$ cat src/rtl/bus_msg_serializer.sv
// bus_msg_serializer: queues whole portal messages and emits each one as a
// burst of BEAT_WIDTH beats, most-significant word first, with a final-beat
// flag. Word 0 (the header) is always the last beat of its message.
module bus_msg_serializer #(
    parameter int DATA_WIDTH = 128,
    parameter int BEAT_WIDTH = 32,
    parameter int QDEPTH     = 2
) (
    input  logic                  CLK,
    input  logic                  RST_N,
    input  logic                  EN_msg,
    output logic                  RDY_msg,
    input  logic [DATA_WIDTH-1:0] msgData,
    input  logic [7:0]            msgWords,
    output logic                  EN_writeBeat,
    input  logic                  RDY_writeBeat,
    output logic [BEAT_WIDTH-1:0] writeData,
    output logic                  writeLast,
    output logic                  errLength,
    output logic [15:0]           sentCount
);

    localparam int WORDS = DATA_WIDTH / BEAT_WIDTH;
    localparam int CNT_W = $clog2(WORDS + 1);
    localparam int IDX_W = (WORDS > 1) ? $clog2(WORDS) : 1;
    localparam int PTR_W = (QDEPTH > 1) ? $clog2(QDEPTH) : 1;
    localparam int OCC_W = $clog2(QDEPTH + 1);

    localparam logic [7:0]       WORDS_8  = 8'(WORDS);
    localparam logic [CNT_W-1:0] WORDS_C  = CNT_W'(WORDS);
    localparam logic [CNT_W-1:0] ONE_C    = CNT_W'(1);
    localparam logic [OCC_W-1:0] FULL_OCC = OCC_W'(QDEPTH);

    typedef enum logic [0:0] {
        ST_IDLE = 1'b0,
        ST_SEND = 1'b1
    } state_e;

    // message queue storage (circular buffer)
    logic [DATA_WIDTH-1:0] q_data_q  [QDEPTH];
    logic [CNT_W-1:0]      q_words_q [QDEPTH];

    logic [PTR_W-1:0] wr_ptr_q, wr_ptr_d;
    logic [PTR_W-1:0] rd_ptr_q, rd_ptr_d;
    logic [OCC_W-1:0] occ_q, occ_d;

    // loaded message and beat engine
    state_e                state_q, state_d;
    logic [DATA_WIDTH-1:0] msg_q, msg_d;
    logic [CNT_W-1:0]      beats_left_q, beats_left_d;
    logic                  err_q, err_d;
    logic [15:0]           sent_q, sent_d;

    logic                  full_s;
    logic                  empty_s;
    logic                  push_s;
    logic                  pop_s;
    logic [CNT_W-1:0]      words_norm_s;
    logic                  len_err_s;
    logic                  en_s;
    logic                  last_s;
    logic [BEAT_WIDTH-1:0] data_s;
    logic [CNT_W-1:0]      beat_idx_s;
    logic [WORDS-1:0][BEAT_WIDTH-1:0] msg_words_s;

    assign full_s      = (occ_q == FULL_OCC);
    assign empty_s     = (occ_q == {OCC_W{1'b0}});
    assign push_s      = EN_msg && !full_s;
    assign msg_words_s = msg_q;
    assign beat_idx_s  = beats_left_q - ONE_C;

    // clamp the requested beat count into 1..WORDS and flag illegal requests
    always_comb begin
        words_norm_s = ONE_C;
        len_err_s    = 1'b0;
        if (msgWords == 8'd0) begin
            words_norm_s = ONE_C;
            len_err_s    = 1'b1;
        end else if (msgWords > WORDS_8) begin
            words_norm_s = WORDS_C;
            len_err_s    = 1'b1;
        end else begin
            words_norm_s = msgWords[CNT_W-1:0];
            len_err_s    = 1'b0;
        end
    end

    // beat outputs: only valid in SEND and forced quiet while reset is held
    always_comb begin
        en_s   = 1'b0;
        last_s = 1'b0;
        data_s = {BEAT_WIDTH{1'b0}};
        if (RST_N && (state_q == ST_SEND)) begin
            en_s   = RDY_writeBeat;
            last_s = (beats_left_q == ONE_C);
            data_s = msg_words_s[beat_idx_s[IDX_W-1:0]];
        end else begin
            en_s   = 1'b0;
            last_s = 1'b0;
            data_s = {BEAT_WIDTH{1'b0}};
        end
    end

    // FSM next state: load from queue head in IDLE or straight after a last beat
    always_comb begin
        state_d      = state_q;
        msg_d        = msg_q;
        beats_left_d = beats_left_q;
        sent_d       = sent_q;
        pop_s        = 1'b0;
        case (state_q)
            ST_IDLE: begin
                if (!empty_s) begin
                    pop_s        = 1'b1;
                    msg_d        = q_data_q[rd_ptr_q];
                    beats_left_d = q_words_q[rd_ptr_q];
                    state_d      = ST_SEND;
                end else begin
                    state_d = ST_IDLE;
                end
            end
            ST_SEND: begin
                if (en_s && last_s) begin
                    sent_d = sent_q + 16'd1;
                    if (!empty_s) begin
                        pop_s        = 1'b1;
                        msg_d        = q_data_q[rd_ptr_q];
                        beats_left_d = q_words_q[rd_ptr_q];
                        state_d      = ST_SEND;
                    end else begin
                        beats_left_d = {CNT_W{1'b0}};
                        state_d      = ST_IDLE;
                    end
                end else if (en_s) begin
                    beats_left_d = beats_left_q - ONE_C;
                end else begin
                    beats_left_d = beats_left_q;
                end
            end
            default: begin
                beats_left_d = {CNT_W{1'b0}};
                state_d      = ST_IDLE;
            end
        endcase
    end

    // queue pointer and occupancy bookkeeping; pointers wrap modulo QDEPTH
    always_comb begin
        wr_ptr_d = push_s ? (wr_ptr_q + PTR_W'(1)) : wr_ptr_q;
        rd_ptr_d = pop_s  ? (rd_ptr_q + PTR_W'(1)) : rd_ptr_q;
        err_d    = err_q | (push_s & len_err_s);
        case ({push_s, pop_s})
            2'b10:   occ_d = occ_q + OCC_W'(1);
            2'b01:   occ_d = occ_q - OCC_W'(1);
            default: occ_d = occ_q;
        endcase
    end

    // state registers with synchronous active-low reset
    always_ff @(posedge CLK) begin
        if (!RST_N) begin
            state_q      <= ST_IDLE;
            msg_q        <= {DATA_WIDTH{1'b0}};
            beats_left_q <= {CNT_W{1'b0}};
            sent_q       <= 16'd0;
            err_q        <= 1'b0;
            wr_ptr_q     <= {PTR_W{1'b0}};
            rd_ptr_q     <= {PTR_W{1'b0}};
            occ_q        <= {OCC_W{1'b0}};
        end else begin
            state_q      <= state_d;
            msg_q        <= msg_d;
            beats_left_q <= beats_left_d;
            sent_q       <= sent_d;
            err_q        <= err_d;
            wr_ptr_q     <= wr_ptr_d;
            rd_ptr_q     <= rd_ptr_d;
            occ_q        <= occ_d;
        end
    end

    // queue entry write on push; entries cleared on reset
    always_ff @(posedge CLK) begin
        if (!RST_N) begin
            for (int i = 0; i < QDEPTH; i++) begin
                q_data_q[i]  <= {DATA_WIDTH{1'b0}};
                q_words_q[i] <= {CNT_W{1'b0}};
            end
        end else if (push_s) begin
            q_data_q[wr_ptr_q]  <= msgData;
            q_words_q[wr_ptr_q] <= words_norm_s;
        end else begin
            q_data_q[wr_ptr_q]  <= q_data_q[wr_ptr_q];
            q_words_q[wr_ptr_q] <= q_words_q[wr_ptr_q];
        end
    end

    assign RDY_msg      = !RST_N || !full_s;
    assign EN_writeBeat = en_s;
    assign writeLast    = last_s;
    assign writeData    = data_s;
    assign errLength    = err_q;
    assign sentCount    = sent_q;

endmodule

$ cat config.mk
export PLATFORM = asap7
export DESIGN_NAME = bus_msg_serializer
export DESIGN_NICKNAME = d
export VERILOG_FILES = /design/src/rtl/bus_msg_serializer.sv
export SDC_FILE = /design/constraint.sdc
export NUM_CORES = 1
export LEC_CHECK = 0
export ABC_CLOCK_PERIOD_IN_PS = 597
export BUFFER_PORTS_ARGS = -buffer_cell BUFx3_ASAP7_75t_R
export CAP_MARGIN = 10
export CORE_UTILIZATION = 50
export CORNER = TC
export DETAILED_ROUTE_END_ITERATION = 12
export PLACE_DENSITY_LB_ADDON = 0.08
export REMOVE_ABC_BUFFERS = 1
export SLEW_MARGIN = 0
export SYNTH_ARGS = -nofsm -noshare
export SYNTH_HDL_FRONTEND = slang
export SYNTH_SLANG_ARGS = --single-unit
$ cat constraint.sdc
# times in ps, capacitances in fF
create_clock -name CLK -period 597 [get_ports CLK]
set_input_delay 0 -clock CLK [delete_from_list [all_inputs] [get_ports CLK]]
set_output_delay 0 -clock CLK [all_outputs]
set_load 2 [all_outputs]
==> results by group <==
Detailed routing
  • Routed wl M4: between 400 and 500 um
  • Via count: 21552
  • DRT Wirelength: roughly 6000 um
  • First-pass iteration count of the detailed router: 4
  • Starting DRT DRC Count: 495
  • WL per Instance: about 1.9 um
  • Vias per cell: 6.769
  • M3 wire len: slightly above 3000 um
  • ANT nets after route: 0
  • M2 wire length: 2410 um
  • DRC: 0

Floorplan
  • IO Count: 192
  • Initial core utilization: about half
  • Core Box Area: 530.4 um2
  • Die area: 634.5 um2
  • Row count: 85
  • Die height: 25.19 um
  • Die Wd: 25.19 um

Yosys
  • Mapped Cells: 2123
  • Netlist cell types: 31
  • Yosys reg bits: ~420
  • Post-Syn Area: between 200 and 300 um2
  • Ys Warns: 1
  • Post-synthesis sequential area ratio: 45.12%
  • Synth Area per Inst: about 0.13 um2

Final layout
  • Share of cells above drive strength 1: 44.29%
  • Area Growth Syn to Fin: 29.40%
  • Leading cell type in the layout, fill and taps excluded: BUFx2
  • Final core utilization: 65.59%
  • Most frequent cells in the layout: BUFx2 (819), DFFHQNx1 (414), INVx1 (352), AO21x1 (261), NAND2x1 (200)
  • NumNets Final: 3137
  • Diode count: 0

Timing
  • Max Transition Viols Final: 0
  • Slew headroom: 11.42%
  • Least-Margin Pin Slew: 283.5 ps
  • Final setup TNS: 0 ps
  • Final hold vios: 0
  • Fin crit share: around three quarters
  • Final setup fails: 0
  • Unrepaired setup endpoints after global routing: false
  • Max frequency: 2294 MHz
  • Worst Skew: 11.23 ps
  • Min Tclk post-route: 435.8 ps

CTS
  • Post-CTS Hold Fix Bufs: about 480
  • H-tree depth: 1
  • CTS max path bufs: 3
  • Number of CTS-inserted buffers: 24
  • Reg clk slew, reported paths: between 15 and 20 ps
  • Post_cts resized: 0
  • Clock latency on the worst-skew pair: 97 ps
  • Sink Count: roughly 420
  • Postcts setup bufs: 0
  • TritonCTS clock tree: done
  • Clock Tree Root: BUFx8

Min path
  • Hold Crit Depth: 7
  • Worst hold start: RDY_writeBeat
  • Hold EP: beats_left_q[1]
  • Hold Path Class: in -> reg

Flow run
  • Max-Cap Viols: 0

Critical path
  • R2r setup slk: 161 ps
  • WS Path Type: reg -> reg
  • Reg-to-reg startpoint: beats_left_q[1]
  • CP Capture Type: register
  • Critical Path AT: 512 ps
  • Path depth of the worst reg2reg path: 6
  • Worst-path fanout max: 88
  • R2r endpoint: msg_q[73]
  • Worst EP required: 673 ps
  • Startpoint Class: register
  • Critical path launch point: beats_left_q[1]

Place
  • GP Congestion: between 0.5 and 0.6
  • PortBufs: 191
  • Hpwl dp: 3147 um

Global routing
  • First-pass GRT wire length: 9133 um
  • Vias in the first global route: around 19000
  • Total Routing Usage GR: 10.73%
  • Largest net degree at the start of global routing: 150
  • GR Overflow Total: 0

Pwr
  • Total power: 2.687 mW
  • PwrDens: around 7700 nW/um2
  • Leakage: 326.4 nW
  • Maximum vdd ir drop: between 3 and 4 mV

Outcome
  • Status: finished clean
## worst max path at each step
stage | end | slack [ps] | cells after the start
2_1_floorplan | occ_q[0] | -879 | 5
3_3_place_gp | msg_q[31] | 180 | 7
3_5_place_dp | msg_q[6] | 176 | 7
4_1_cts | register | 185 | 6
5_1_grt | msg_q[65] | 152 | 6
6_report | msg_q[73] | 161 | 6
## cell families (layout without fill, tap and decap cells)
kind of cell | Yosys count | count (layout) | synth area share [%]
flops | 416 | 416 | 45.12
simple gates | 519 | 519 | 16.99
xor+xnor | 9 | 9 | 0.5423
buf+inv | 529 | 1420 | 11.44
compound gates | 650 | 650 | 25.90
## critical path: stages (launching register included)
cell      delay, ps
DFFHQNx3         67
INVx2            10
OR5x1            87
AO21x2           83
BUFx10           60
NAND2x1          29
OA211x2          31
## flip-flops by register name (all words and copies together) (netlist names), named ones only
signal and count:
q_data_q 256, msg_q 128, sentCount 16, q_words_q 6, beats_left_q 3, occ_q 2
errLength 1, rd_ptr_q 1, state_q 1, wr_ptr_q 1
## layer usage
metal  vias to the layer above  track usage [%]
M5                           2            2.206
M2                       11568            25.55
M6                           2                0
M1                        8775                -
M4                         152            1.730
M7                           -                0
M3                        1053            22.54
## layout make-up
type                    count  area, um2
multi-input cells        1178      116.8
fillers                  2684      182.5
inverters                 353      15.45
well taps                 170      4.957
clock inverters             2     0.4228
clock buffers              41      9.900
flip-flops and latches    416      121.4
repair buffers           1024      78.99
## Yosys cell counts
cell type    n  area [um2]
OR3x1       15       1.312
BUFx6f       2      0.2916
AND4x1       1      0.1021
BUFx12f     11       2.887
AOI211x1     1      0.1750
NAND2x1    200       17.50
AND3x1     143       12.51
OA21x2      41       4.184
BUFx2      148       10.79
AOI21x1      3      0.3499
INVx2        1     0.05832
XNOR2x2      7       1.123
AND2x2      15       1.312
OR5x1        5      0.5832
BUFx3       14       1.225
OR2x2        3      0.2624
NOR3x1       1      0.1604
AO32x1       4      0.4666
OAI21x1     10       1.166
XOR2x2       1      0.1604
AO21x1     262       22.92
AO221x1      1      0.1458
AO22x1     130       17.06
NOR2x1     132       11.55
XNOR2x1      1      0.1750
AOI221x1     1      0.2041
INVx1      352       15.40
BUFx4f       1      0.1166
DFFHQNx1   416       121.3
OA211x2    197       22.98
OR4x1        4      0.4082
## power breakdown
part           total (mW)  internal, mW  switching [mW]
registers            1.19          1.07           0.115
logic               0.868         0.436           0.432
clock network       0.633         0.344           0.290
total                2.69          1.85           0.837
## metrics by stage
step	setup slack, ps	instances	hold WS (ps)	area (um2)
2_1_floorplan	-878.5	1947	1.852	253.6
3_3_place_gp	180.2	2329	23.20	278.4
3_5_place_dp	176.4	2329	23.51	278.4
4_1_cts	184.7	2849	-78.13	323.5
5_1_grt	151.8	3184	0.5169	347.9
6_report	161.2	3184	2.515	347.9
Note: power is estimated with default switching activity, not from simulation.
